### config.mk
export PLATFORM = ihp-sg13g2
export DESIGN_NAME = uart_tx_fifo
export DESIGN_NICKNAME = d
export VERILOG_FILES = /design/src/rtl/uart_tx_fifo.sv
export SDC_FILE = /design/constraint.sdc
export NUM_CORES = 1
export LEC_CHECK = 0
export BUFFER_PORTS_ARGS = -buffer_cell sg13g2_buf_4
export CORE_MARGIN = 18
export CORE_UTILIZATION = 60
export CTS_CLUSTER_SIZE = 8
export DETAILED_ROUTE_END_ITERATION = 7
export PLACE_DENSITY_LB_ADDON = 0.3
export SYNTH_ARGS = -nofsm -noshare
export SYNTH_HDL_FRONTEND = slang
export SYNTH_SLANG_ARGS = --single-unit
### constraint.sdc
create_clock -name i_clock -period 1.85 [get_ports i_clock]
set_input_delay 0.0925 -clock i_clock [delete_from_list [all_inputs] [get_ports i_clock]]
set_output_delay 0.0925 -clock i_clock [all_outputs]
set_load 0.01 [all_outputs]
### src/rtl/uart_tx_fifo.sv
// Byte FIFO feeding a uart_tx: queues written bytes and launches them one at a
// time, pacing on the transmitter's busy flag. Optional UART_TX_FIFO_OVERFLOW_EN
// builds a sticky flag for writes dropped while full.
module uart_tx_fifo #(
  parameter int DEPTH_LOG2  = 4,
  parameter int ACK_TIMEOUT = 4
) (
  input  logic                  i_clock,
  input  logic                  i_reset,
  input  logic [7:0]            i_data,
  input  logic                  i_write,
  output logic                  o_full,
  output logic                  o_empty,
  output logic [DEPTH_LOG2:0]   o_count,
  output logic [7:0]            o_tx_data,
  output logic                  o_tx_act,
  input  logic                  i_tx_busy,
  output logic                  o_overflow,
  output logic [1:0]            o_state
);

  // Handshakes: a write is taken on any edge where i_write=1 and o_full=0
  // (otherwise dropped); o_tx_act is a one-cycle launch that the transmitter
  // acknowledges by raising i_tx_busy, and the next launch waits for it to fall.
  localparam int DEPTH = 1 << DEPTH_LOG2;
  localparam int TW    = $clog2(ACK_TIMEOUT + 1);

  localparam logic [1:0] IDLE    = 2'd0;
  localparam logic [1:0] LAUNCH  = 2'd1;
  localparam logic [1:0] WAIT_HI = 2'd2;
  localparam logic [1:0] WAIT_LO = 2'd3;

  localparam logic [DEPTH_LOG2:0] FULL_COUNT   = {1'b1, {DEPTH_LOG2{1'b0}}};
  localparam logic [TW-1:0]       TIMEOUT_LAST = TW'(ACK_TIMEOUT - 1);

  logic [7:0]            mem [DEPTH];
  logic [DEPTH_LOG2-1:0] wr_ptr;
  logic [DEPTH_LOG2-1:0] rd_ptr;
  logic [DEPTH_LOG2:0]   count;
  logic [DEPTH_LOG2:0]   count_n;
  logic                  full;
  logic                  empty;
  logic [1:0]            state;
  logic [1:0]            state_n;
  logic [TW-1:0]         timer;
  logic [7:0]            tx_data;
  logic                  push;
  logic                  pop;

  assign push = i_write && !full;
  assign pop  = (state == LAUNCH);

  always_comb begin
    count_n = count;
    case ({push, pop})
      2'b10:   count_n = count + 1'b1;
      2'b01:   count_n = count - 1'b1;
      default: count_n = count;
    endcase
  end

  always_ff @(posedge i_clock) begin
    if (push) mem[wr_ptr] <= i_data;
  end

  // Flags are registered from the next count so all three always agree.
  always_ff @(posedge i_clock) begin
    if (i_reset) begin
      wr_ptr <= '0;
      rd_ptr <= '0;
      count  <= '0;
      full   <= 1'b0;
      empty  <= 1'b1;
    end else begin
      if (push) wr_ptr <= wr_ptr + 1'b1;
      if (pop)  rd_ptr <= rd_ptr + 1'b1;
      count <= count_n;
      full  <= (count_n == FULL_COUNT);
      empty <= (count_n == '0);
    end
  end

  always_comb begin
    state_n = state;
    case (state)
      IDLE:    if (!empty && !i_tx_busy) state_n = LAUNCH;
      LAUNCH:  state_n = WAIT_HI;
      WAIT_HI: begin
        if (i_tx_busy)                   state_n = WAIT_LO;
        else if (timer == TIMEOUT_LAST)  state_n = IDLE;
      end
      WAIT_LO: if (!i_tx_busy) state_n = IDLE;
      default: state_n = IDLE;
    endcase
  end

  // The head byte is captured on entry to LAUNCH and held until the next one.
  always_ff @(posedge i_clock) begin
    if (i_reset) begin
      state   <= IDLE;
      timer   <= '0;
      tx_data <= 8'h00;
    end else begin
      state <= state_n;
      if (state == WAIT_HI) timer <= timer + 1'b1;
      else                  timer <= '0;
      if (state == IDLE && state_n == LAUNCH) tx_data <= mem[rd_ptr];
    end
  end

`ifdef UART_TX_FIFO_OVERFLOW_EN
  logic overflow;
  always_ff @(posedge i_clock) begin
    if (i_reset)                overflow <= 1'b0;
    else if (i_write && full)   overflow <= 1'b1;
  end
  assign o_overflow = overflow;
`else
  assign o_overflow = 1'b0;
`endif

  assign o_full    = full;
  assign o_empty   = empty;
  assign o_count   = count;
  assign o_tx_data = tx_data;
  assign o_tx_act  = (state == LAUNCH);
  assign o_state   = state;

endmodule

### ihp-sg13g2_excerpts/config.mk
# From ihp-sg13g2/config.mk (excerpt)
# The design's config.mk overrides what is set with ?=.
export DONT_USE_CELLS += \
sg13g2_lgcp_1 \
sg13g2_sighold \
sg13g2_slgcp_1 \
sg13g2_dfrbp_2
export IO_PLACER_V ?= Metal2
export IO_PLACER_H ?= Metal3
export MIN_ROUTING_LAYER    ?= Metal2
export MAX_ROUTING_LAYER    ?= Metal5
### ihp-sg13g2_excerpts/tech.lef
# From ihp-sg13g2/lef/sg13g2_tech.lef (excerpt)
LAYER Metal1
  TYPE ROUTING ;
  DIRECTION HORIZONTAL ;
  PITCH 0.42 ;
  WIDTH 0.16 ;
END Metal1
LAYER Metal2
  TYPE ROUTING ;
  DIRECTION VERTICAL ;
  PITCH 0.48 ;
  WIDTH 0.20 ;
END Metal2
LAYER Metal3
  TYPE ROUTING ;
  DIRECTION HORIZONTAL ;
  PITCH 0.42 ;
  WIDTH 0.20 ;
END Metal3
LAYER Metal4
  TYPE ROUTING ;
  DIRECTION VERTICAL ;
  PITCH 0.48 ;
  WIDTH 0.20 ;
END Metal4
LAYER Metal5
  TYPE ROUTING ;
  DIRECTION HORIZONTAL ;
  PITCH 0.42 ;
  WIDTH 0.20 ;
END Metal5
# From ihp-sg13g2/lef/sg13g2_stdcell.lef (excerpt)
SITE CoreSite
  CLASS CORE ;
  SIZE 0.48 BY 3.78 ;
END CoreSite
### ihp-sg13g2_excerpts/setRC.tcl
# From ihp-sg13g2/setRC.tcl (excerpt)
# Resistance in kohm and capacitance in pF, per um of wire. Final timing uses extracted values instead.
set_layer_rc -layer Metal2 -resistance 2.53519E-03 -capacitance 1.69121E-04
set_layer_rc -layer Metal3 -resistance 1.54329E-03 -capacitance 1.82832E-04
set_layer_rc -layer Metal4 -resistance 6.31424E-04 -capacitance 1.66454E-04
set_layer_rc -layer Metal5 -resistance 6.84051E-04 -capacitance 8.57431E-05
set_wire_rc -signal -resistance 2.07259E-03 -capacitance 1.73072E-04
set_wire_rc -clock -resistance 2.48603E-03 -capacitance 1.44812E-04
### ihp-sg13g2_excerpts/cells.lib
/* Excerpt of the cell library that the flow read, with its values unchanged. Cells: for some kinds
   of gate, the type with the most total area after synthesis (run 1). Some cells of the worst setup
   path after layout (run 1) are included. Delay tables are given for some arcs of that path, cut to
   the rows and columns near its slews and loads. Further tables are examples, with their first few
   index points only. Everything else is left out. */
/* ihp-sg13g2/lib/sg13g2_stdcell_typ_1p20V_25C.lib */
library (sg13g2_stdcell_typ_1p20V_25C) {
  delay_model : table_lookup;
  capacitive_load_unit (1,pf);
  leakage_power_unit : "1pW";
  time_unit : "1ns";
  voltage_unit : "1V";
  input_threshold_pct_fall : 50;
  input_threshold_pct_rise : 50;
  nom_temperature : 25;
  nom_voltage : 1.2;
  output_threshold_pct_fall : 50;
  output_threshold_pct_rise : 50;
  slew_lower_threshold_pct_fall : 20;
  slew_lower_threshold_pct_rise : 20;
  slew_upper_threshold_pct_fall : 80;
  slew_upper_threshold_pct_rise : 80;
  operating_conditions (sg13g2_stdcell_typ_1p20V_25C) {
    process : 1;
    temperature : 25;
    voltage : 1.2;
  }
  lu_table_template (TIMING_DELAY_7x7ds1) {
    variable_1 : input_net_transition;
    variable_2 : total_output_net_capacitance;
  }
  power_lut_template (passive_POWER_7x1ds1) {
    variable_1 : input_transition_time;
  }
  cell (sg13g2_buf_4) {
    area : 14.5152;
    cell_leakage_power : 337.354;
    pin (X) {
      direction : "output";
      function : "A";
    }
    pin (A) {
      direction : "input";
      capacitance : 0.00370215;
    }
  }
  cell (sg13g2_dfrbpq_1) {
    area : 48.9888;
    cell_leakage_power : 510.516;
    pin (Q) {
      direction : "output";
      function : "IQ";
      timing () {
        related_pin : "CLK";
        timing_sense : non_unate;
        timing_type : rising_edge;
        cell_rise (TIMING_DELAY_7x7ds1) {
          index_1 ("0.0186, 0.0966, 0.174");
          index_2 ("0.039, 0.0648, 0.108");
          values ( \
            "0.264872, 0.336742, 0.456284", \
            "0.303134, 0.374646, 0.494267", \
            "0.328671, 0.400172, 0.519756" \
          );
        }
      }
    }
    pin (CLK) {
      direction : "input";
      capacitance : 0.00276968;
      internal_power () {
        rise_power (passive_POWER_7x1ds1) {
          index_1 ("0.0186, 0.0966, 0.174");
          values ( \
            "0.0110468, 0.0106605, 0.0106869" \
          );
        }
      }
    }
    pin (D) {
      direction : "input";
      capacitance : 0.00141962;
    }
    pin (RESET_B) {
      direction : "input";
      capacitance : 0.00508666;
    }
    ff (IQ,IQN) {
      clear : "RESET_B'";
      clocked_on : "CLK";
      next_state : "D";
    }
  }
  cell (sg13g2_dlygate4sd3_1) {
    area : 16.3296;
    pin (X) {
      direction : "output";
      function : "A";
      timing () {
        related_pin : "A";
        timing_sense : positive_unate;
        timing_type : combinational;
        cell_fall (TIMING_DELAY_7x7ds1) {
          index_1 ("0.0186, 0.0966");
          index_2 ("0.001, 0.0234, 0.039");
          values ( \
            "0.35893, 0.437052, 0.476526", \
            "0.402075, 0.480173, 0.51913" \
          );
        }
      }
    }
    pin (A) {
      direction : "input";
      capacitance : 0.00150175;
    }
  }
  cell (sg13g2_mux2_1) {
    area : 18.144;
    cell_leakage_power : 246.339;
    pin (X) {
      direction : "output";
      function : "(!S*A0)+(S*A1)";
    }
    pin (A0) {
      direction : "input";
      capacitance : 0.00278055;
    }
    pin (A1) {
      direction : "input";
      capacitance : 0.00288461;
    }
    pin (S) {
      direction : "input";
      capacitance : 0.00505031;
    }
  }
  cell (sg13g2_mux4_1) {
    area : 38.1024;
    pin (X) {
      direction : "output";
      function : "(A0*(!S0*!S1))+(A1*(S0*!S1))+(A2*(!S0*S1))+(A3*(S0*S1))";
      timing () {
        related_pin : "A2";
        timing_sense : positive_unate;
        timing_type : combinational;
        cell_fall (TIMING_DELAY_7x7ds1) {
          index_1 ("0.0186, 0.0966");
          index_2 ("0.001, 0.0234");
          values ( \
            "0.169884, 0.250933", \
            "0.201829, 0.282889" \
          );
        }
      }
    }
    pin (A0) {
      direction : "input";
      capacitance : 0.0027824;
    }
    pin (A1) {
      direction : "input";
      capacitance : 0.00275974;
    }
    pin (A2) {
      direction : "input";
      capacitance : 0.00278105;
    }
    pin (A3) {
      direction : "input";
      capacitance : 0.00284281;
    }
    pin (S0) {
      direction : "input";
      capacitance : 0.00824878;
    }
    pin (S1) {
      direction : "input";
      capacitance : 0.00501805;
    }
  }
  cell (sg13g2_nand2_1) {
    area : 7.2576;
    pin (Y) {
      direction : "output";
      function : "!(A*B)";
      timing () {
        related_pin : "B";
        timing_sense : negative_unate;
        timing_type : combinational;
        cell_rise (TIMING_DELAY_7x7ds1) {
          index_1 ("0.0186, 0.0966");
          index_2 ("0.001, 0.0234, 0.039");
          values ( \
            "0.0264791, 0.090237, 0.133536", \
            "0.0522366, 0.133473, 0.178013" \
          );
        }
      }
    }
    pin (A) {
      direction : "input";
      capacitance : 0.00288593;
    }
    pin (B) {
      direction : "input";
      capacitance : 0.00297812;
    }
  }
  cell (sg13g2_nor2_1) {
    area : 7.2576;
    cell_leakage_power : 82.9235;
    pin (Y) {
      direction : "output";
      function : "!(A+B)";
    }
    pin (A) {
      direction : "input";
      capacitance : 0.00304068;
    }
    pin (B) {
      direction : "input";
      capacitance : 0.00291906;
    }
  }
}
Word-level counts from Yosys, hierarchy flattened
Memory sizes are Yosys's and may differ from the RTL's. A register that Yosys moved wholly into a read port is not among the register bits.
Index checks and enable logic that the tools add are counted.
{"block": "totals", "ram_bits": 128, "out_inout_bits": 19, "reg_bits": 20, "n_memories": 1}
{"memory": "mem", "words": 16, "width": 8, "read_ports": 1, "rd_ports_with_merged_regs": 1, "wr": 1, "line_no": "36", "source": "logic [7:0] mem [DEPTH];"}
{"block": "op_classes", "n_eq_ne": 8, "n_addsub": 5, "bitwise_logic": 1, "reduce_logical": 9, "mux": 8}
{"op": "$pmux 5 s2", "count": 1}
{"op": "$add 4x1->4 const B", "count": 2}
{"op": "$mux 2", "count": 4}
{"op": "$pmux 2 s4", "count": 1}
{"op": "$eq 2x1->1 const B", "count": 3}
{"op": "$eq 2x2->1 const B", "count": 3}
{"op": "$add 5x1->5 const B", "count": 1}
{"op": "$eq 5x5->1 const B", "count": 1}
{"op": "$logic_not 5->1", "count": 1}
{"op": "$sub 5x1->5 const B", "count": 1}
{"op": "$add 3x1->3 const B", "count": 1}
{"op": "$eq 3x2->1 const B", "count": 1}
{"op": "$logic_and 1x1->1", "count": 3}
{"op": "$logic_not 1->1", "count": 3}
{"op": "$logic_not 2->1", "count": 1}
{"op": "$mux 1", "count": 2}
{"op": "$reduce_or 2->1", "count": 1}
{"op": "$not 1->1", "count": 1}

Depth between registers and ports, before layout
Gate-level depths: netlist (run 1).
{"block": "depth", "word_depth": 6, "mapped_depth": 8, "ltp_nobuf": 6}

Worst setup path before layout (run 1)
No wires, ideal clock.
{"block": "synth_timing", "path_type": "reg2reg", "start": "reg state[1], in the netlist o_state[1]", "end": "reg full, in the netlist o_full", "synth_period_minus_slack_ns": 1.050, "arrival_time_ns": 0.926, "setup_ns": 0.124, "stages_incl_launch_ff": 7, "slack_ns": 0.800, "path_cell_list": "dfrbpq_1 > nand2b_1 > buf_4 > and4_1 > a22oi_1 > mux2_2 > nor2b_1"}
{"block": "synth_via", "elab_chain_cells": 4, "word_cells_on_any_way": 5, "cone_classes": "eq/ne (4); mux (1)"}
{"item": "start, declared", "line_no": "43", "source": "logic [1:0] state;"}
{"item": "start signal, assigned", "line_no": "104", "source": "state <= state_n;"}
{"item": "$eq 2x1->1 *", "line_no": "51", "source": "assign pop = (state == LAUNCH);"}
{"item": "$eq 2x1->1 or $eq 2x2->1 (tied branches)", "line_no": "55", "source": "case ({push, pop})"}
{"item": "$pmux 5 s2 *", "line_no": "55"}
{"item": "$eq 5x5->1 *", "line_no": "78", "source": "full <= (count_n == FULL_COUNT);"}
{"item": "end signal, assigned", "line_no": "78"}
{"item": "end, declared", "line_no": "41", "source": "logic full;"}
Every way passes the cells marked *; elsewhere a longest branch is shown, timed or not.
A chain may end at the register's enable or synchronous reset.

The excerpt's cells in the synthesized netlist (run 1)
{"cell_type": "dfrbpq_1", "count": 156, "area_um2": 7642.3}
{"cell_type": "mux2_1", "count": 135, "area_um2": 2449.4}
{"cell_type": "mux4_1", "count": 34, "area_um2": 1295.5}
{"cell_type": "buf_4", "count": 15, "area_um2": 217.7}
{"cell_type": "nor2_1", "count": 26, "area_um2": 188.7}
{"cell_type": "nand2_1", "count": 17, "area_um2": 123.4}
{"cell_type": "other types (29)", "count": 125, "area_um2": 1311.4}
{"cell_type": "total", "count": 508, "area_um2": 13228.4}

Cell delays on the worst setup path of the routed design (run 1)
Loads are pin plus wire capacitance. Wire resistance can move a delay away from a plain table lookup.
{"block": "layout_path_start", "path_type": "reg2reg", "launch_clk_at_ns": 0.3609}
{"cell_type": "dfrbpq_1", "arc": "CLK to Q", "edges": "rise to rise", "input_wire_delay_ns": 0.0000, "in_slew_ns": 0.0265, "load_pF": 0.0682, "arc_delay_ns": 0.3482}
{"cell_type": "buf_1", "arc": "A to X", "edges": "rise to rise", "input_wire_delay_ns": 0.0005, "in_slew_ns": 0.2795, "load_pF": 0.0365, "arc_delay_ns": 0.2287}
{"cell_type": "mux4_1", "arc": "S1 to X", "edges": "rise to fall", "input_wire_delay_ns": 0.0004, "in_slew_ns": 0.1550, "load_pF": 0.0189, "arc_delay_ns": 0.2205}
{"cell_type": "mux4_1", "arc": "A2 to X", "edges": "fall to fall", "input_wire_delay_ns": 0.0005, "in_slew_ns": 0.0895, "load_pF": 0.0034, "arc_delay_ns": 0.2078}
{"cell_type": "nand2_1", "arc": "B to Y", "edges": "fall to rise", "input_wire_delay_ns": 0.0000, "in_slew_ns": 0.0422, "load_pF": 0.0038, "arc_delay_ns": 0.0428}
{"cell_type": "a21oi_1", "arc": "A1 to Y", "edges": "rise to fall", "input_wire_delay_ns": 0.0000, "in_slew_ns": 0.0351, "load_pF": 0.0022, "arc_delay_ns": 0.0508}
{"cell_type": "dlygate4sd3_1", "arc": "A to X", "edges": "fall to fall", "input_wire_delay_ns": 0.0000, "in_slew_ns": 0.0371, "load_pF": 0.0024, "arc_delay_ns": 0.3739}
{"block": "layout_capture", "arrival_time_ns": 1.8351, "required_ns": 2.0990, "slack_ns": 0.2639}

==> impl_results.md, run 1 <==
* I/O pin cnt at 31
* Hold Slack at 0.0744 ns
* Violated checks: fanout limit
* TAP cells at 0
* Syn Area/Cell at around 26 µm²
* Synth top area share at between 50% and 60%
* Grt ovf at 0
* H-tree depth at 5
* Yosys warning count at 1
* Leak at 485 nW
* Final period utilization at a little under nine tenths
* Synth Flop Type: dfrbpq_1
* Number of routed nets with antenna violations at 0
* Post-DP HPWL at between 15,000 and 20,000 µm
* Worst Path Required at 2.10 ns
* Die Span X at 184 µm
* Post-DR wirelength/cell at roughly 30 µm
* First-pass GRT wire length at about 35,000 µm
* CTS tree: done
* Longest Clk Path Bufs at 3
* Sequential-to-total area share from yosys stat at between 50 and 60%
* Clk Latency, worst-skew pair at about 0.37 ns
* Number of max-cap violations at 0
* Pwr/cell area at about 590 mW/mm²
* Number of port buffers at 29
* Worst vdd ir at approximately 4400 µV
* WP data arrival at 1.84 ns
* Die height at approximately 180 µm
* RSZ-0062 raised after global routing: no
* Final worst slack at ~0.26 ns
* Crit path max fanout at 8
* Clock sink count at 156
* Relative slew slack at between 70% and 80%
* Initial antenna violation count at 0
* Largest net degree at the start of global routing at 17
* Total die area at roughly 0.034 mm²
* Proportion of layout cells with a drive suffix above 1 at 12.1%
* Synthesized area at about 0.013 mm²
* Worst hold path type: in -> reg
* Pre-CTS setup slack at approximately 0.42 ns
* CTS Buf Count at 49
* Vias at roughly 4,500
* Nets at 756
* Worst Tran Pin Value at 0.571 ns
* Initial DRC Count at 190
* Total Routing Usage GR at under 10%
* Cells after Synth at 508
* Clock root cell: buf_8
* Most frequent cell after synthesis: dfrbpq_1
* Post-DR vias/cell at 6.06
* Netlist cell types at 35
* Detailed Routing Iterations Pass 1 at 4
* Area delta synth->final at 22.3%
* Max-fanout violation count at 1
* DRT Wirelength at 22,500 µm
* Layout Utilization at between 70% and 80%
* Crit Path Class: reg -> reg
* Fin. max-slew vios at 0
* Synth cell count leaders: dfrbpq_1 (156), mux2_1 (135), mux4_1 (34)
* Crit end category: flip-flop
* Worst Setup Start Kind: flip-flop
* Top post-synthesis cells by area: dfrbpq_1 (58%), mux2_1 (19%), mux4_1 (9.8%)
* Post-route DRC at 0
* Setup violators final at 0
* Placer Congestion at ~0.45
* CORE AREA at ~0.022 mm²
* Max Fclk at approximately 630 MHz
* Clock slew at reported path FFs at around 0.030 ns
* Cell taking the most area after synthesis: dfrbpq_1
* Setup TNS at 0 ns
* Row cnt at 39
* Status: complete, but fails checks
* Tot Pwr at a little under 10 mW
* Initial Util at 60.7%
* Antenna Cells at 0
* Clock Skews at a little over 0.008 ns
* Final hold viol count at 0
* Vias in the first global route at just under 5,000
* Tmin final at 1.59 ns
* Number of synthesized register bits at 156
[through the flow]
step                area (µm²)  instances
floorplan                14400        663
global placement         14600        687
detailed placement       14600        687
CTS                      16200        746
global route             16200        746
finish                   16200        746
[cell usage in the layout, fill, tap and decap left out, types with 8 or more instances in the layout]
cell type  count
buf_4         30
nor2_1        26
mux4_1        34
buf_1         44
mux2_1       135
nand2_1       17
buf_8         34
tiehi        156
buf_16        16
dfrbpq_1     156
inv_1         10
nand3_1        8
a22oi_1       11
[path summary, 6_finish.rpt]
kind	end	from	depth (start not counted)	slack, ns
worst min-delay path	wr_ptr[1]	i_write	4	0.07
worst max register to register	o_tx_data[7]	rd_ptr[2]	6	0.26
worst min register to register	timer[0]	timer[0]	1	0.28
worst max-delay path	o_tx_data[7]	rd_ptr[2]	6	0.26
[logic make-up after synthesis]
logic type | after synthesis | synth area share (%)
mux | 170 | 28.5
flops | 156 | 57.8
other cells | 2 | 0.110
simple gates | 85 | 5.72
buf+inv | 60 | 4.81
compound gates | 22 | 1.70
xor+xnor | 13 | 1.43
[flip-flops by register name, indices dropped and copies added, names as in the netlist]
signal / flops
rd_ptr: 4
o_state: 2
o_full: 1
o_empty: 1
wr_ptr: 4
o_count: 5
timer: 3
mem: 128
o_tx_data: 8
[power by group]
part	total, mW	internal (mW)	switching (mW)
Sequential	5.21	5.05	0.158
Clock	3.69	2.57	1.13
Combinational	0.725	0.446	0.279
[critical path: stages, from the launching register on]
cell,delay (ns)
dfrbpq_1,0.35
buf_1,0.23
mux4_1,0.22
mux4_1,0.21
nand2_1,0.04
a21oi_1,0.05
dlygate4sd3_1,0.37
[routing by layer]
metal	track usage [%]	vias to the layer above	routed length (µm)
Metal1	-	2304	-
Metal2	22.6	2103	11800
Metal3	14.5	112	9800
Metal4	0.622	0	902
Metal5	0	-	0
[timing repair]
action,CTS,global route
setup buffers,0,0
hold buffers,6,0
endpoints found under the hold margin,17,0
resized for setup,0,0
[area by class of cell]
| class | count | area [µm²] |
|---|---|---|
| clock buffer | 49 | 1500 |
| clock inverter | 4 | 21.8 |
| fill | 804 | 5620 |
| inverter | 7 | 39.9 |
| multi-input combinational | 290 | 4940 |
| sequential | 156 | 7640 |
| tie | 157 | 1140 |
| timing repair buffer | 83 | 894 |
Note: power is estimated with default switching activity, not from simulation.
==> run 2, diff against run 1 <==
Settings changed: BUFFER_PORTS_ARGS -buffer_cell sg13g2_buf_4 to -buffer_cell sg13g2_buf_2.
==> run 2 against run 1 <==
Effect of this change: the flow still finishes with violations (fanout limit); critical path depth down 1; global-route usage down 0.14 points; register-to-register slack better by 0.18 ns; worst hold slack better by 0.030 ns; worst setup slack better by 0.18 ns; core utilization down 0.73 points; via count down 0.73%; design area down 0.99%; largest cell class unchanged.
==> impl_results.md, run 2 (same netlist as run 1, synthesis figures left out) <==
* Status: complete, but fails checks (unchanged)
* Violated checks: fanout limit (unchanged)
* Total Routing Usage GR at 9.05% (was 9.19%)
* Post_cts resized at 0 (unchanged)
* Clock power frac at 38.4% (about the same)
* CTS tree: done (unchanged)
* Fin area at 0.0160 mm² (was 0.0162 mm²)
* Placer Congestion at 0.446 (was 0.448)
* Clock slew at reported path FFs at 0.02 ns (was 0.03 ns)
* Setup violators final at 0 (unchanged)
* Reg with most FFs: mem (unchanged)
* Fin. max-slew vios at 0 (unchanged)
* Die height at 184 µm (unchanged)
* Clock sink count at 156 (unchanged)
* Crit path max fanout at 6 (was 8)
* Number of routed nets with antenna violations at 0 (unchanged)
* Layout Utilization at 73.5% (was 74.2%)
* CTS Buf Count at 49 (unchanged)
* Longest Clk Path Bufs at 3 (unchanged)
* Total die area at 0.0340 mm² (unchanged)
* Leak at 493 nW (was 485 nW)
* Max reg flops at 128 (unchanged)
* Crit end category: flip-flop (unchanged)
* Nets at 756 (unchanged)
* Vias at 4,486 (was 4,519)
* Initial DRC Count at 203 (was 190)
* Clock root cell: buf_8 (unchanged)
* Worst hold path type: in -> reg (unchanged)
* Worst Path Required at 2.09 ns (was 2.10 ns)
* TAP cells at 0 (unchanged)
* First-pass GRT wire length at 34,700 µm (was 35,300 µm)
* Post-DR vias/cell at 6.01 (was 6.06)
* H-tree depth at 5 (unchanged)
* Initial antenna violation count at 0 (unchanged)
* Post-DR wirelength/cell at 29.8 µm (was 30.1 µm)
* Final hold viol count at 0 (unchanged)
* Pwr/cell area at 598 mW/mm² (was 595 mW/mm²)
* Logic pwr share at 7.4% (was 7.5%)
* Number of max-cap violations at 0 (unchanged)
* Proportion of layout cells with a drive suffix above 1 at 12.1% (unchanged)
* Tmin final at 1.41 ns (was 1.59 ns)
* Final non-filler cell total at 746 (unchanged)
* Setup bufs post-CTS at 0 (unchanged)
* Post-DP HPWL at 16,000 µm (was 15,500 µm)
* Initial Util at 60.7% (unchanged)
* Max Fclk at 710 MHz (was 630 MHz)
* Clk Latency, worst-skew pair at 0.36 ns (was 0.37 ns)
* CORE AREA at 0.0218 mm² (unchanged)
* Worst Setup Start Kind: flip-flop (unchanged)
* Placed Cells at 685 (was 687)
* Worst Tran Pin Value at 0.468 ns (was 0.571 ns)
* Row cnt at 39 (unchanged)
* Final period utilization at 76.1% (was 85.7%)
* Detailed Routing Iterations Pass 1 at 4 (unchanged)
* Crit Path Class: reg -> reg (unchanged)
* Area delta synth->final at 21.1% (was 22.3%)
* Max-fanout violation count at 1 (unchanged)
* DRT Wirelength at 22,200 µm (was 22,500 µm)
* Number of port buffers at 29 (unchanged)
* Tot Pwr at 9.58 mW (was 9.63 mW)
* Setup TNS at 0 ns (unchanged)
* Relative slew slack at 81.3% (was 77.2%)
* Most frequent cells in the layout: dfrbpq_1 (156), tiehi (156), mux2_1 (135), buf_1 (42), mux4_1 (34) (was dfrbpq_1 (156), tiehi (156), mux2_1 (135), buf_1 (44))
* Vias in the first global route at 4,883 (was 4,938)
* Post-route DRC at 0 (unchanged)
* Register share of total power at 54.3% (was 54.1%)
* P_sw at 1.54 mW (was 1.56 mW)
* I/O pin cnt at 31 (unchanged)
* Clock Skews at 0.00614 ns (was 0.00831 ns)
* Worst vdd ir at 4360 µV (was 4420 µV)
* Antenna Cells at 0 (unchanged)
* Placed inst area at 0.0144 mm² (was 0.0146 mm²)
* WP data arrival at 1.65 ns (was 1.84 ns)
* RSZ-0062 raised after global routing: no (unchanged)
* Cell internal pwr at 8.04 mW (was 8.06 mW)
* Grt ovf at 0 (unchanged)
* Die Span X at 184 µm (unchanged)
* Sw Share at 16.1% (was 16.2%)
* Largest net degree at the start of global routing at 17 (unchanged)
[run 2: what timing repair did]
| item | CTS | global route |
|---|---|---|
| setup endpoints to repair | 0 | 0 |
| hold buffers | 8 | 0 |
| hold endpoints to repair | 23 | 0 |
[run 2: through the flow]
stage | worst slack, ns | hold WS (ns)
2_1_floorplan | 0.800 | 0.207
3_3_place_gp | 0.489 | 0.258
3_5_place_dp | 0.493 | 0.264
4_1_cts | 0.470 | 0.0894
5_1_grt | 0.383 | 0.0898
6_report | 0.442 | 0.105
[run 2: path summary, 6_finish.rpt]
kind	from	endpoint	slack, ns	cells after the start
min	i_write	wr_ptr[1]	0.10	4
min reg2reg	timer[0]	timer[0]	0.27	1
max reg2reg	o_full	mem[6][1]	0.44	5
max	o_full	mem[6][1]	0.44	5
[run 2: metal layers]
metal | share of wire, % | global-route usage (%) | up-vias | routed length (µm)
Metal3 | 45 | 14.4 | 86 | 9890
Metal2 | 53 | 22.6 | 2089 | 11900
Metal1 | - | - | 2309 | -
Metal4 | 2.0 | 0.0794 | 2 | 446
Metal5 | 0.0090 | 0 | - | 2
[run 2: cell type report]
type,instances,area (µm²)
Sequential cell,156,7640
Tie cell,157,1140
Fill cell,810,5780
Multi-Input combinational cell,290,4940
Clock buffer,49,1500
Timing Repair Buffer,83,735
Clock inverter,4,21.8
Inverter,7,39.9
[run 2: worst max-delay path: stages, from the launching register on]
cell and delay, ns:
dfrbpq_1 0.19, nor2b_2 0.13, nand3_1 0.23, nor2_1 0.23
buf_1 0.27, mux2_1 0.22
[run 2: power by group through the flow]
| stage | Sequential [mW] | Combinational [mW] | Clock, mW |
|---|---|---|---|
| after floorplan | 5.18 | 0.565 | 0 |
| after global placement | 5.22 | 0.661 | 0 |
| after detailed placement | 5.24 | 0.679 | 0 |
| after CTS | 5.20 | 0.696 | 3.70 |
| after global routing | 5.23 | 0.761 | 3.85 |
| final | 5.20 | 0.704 | 3.67 |
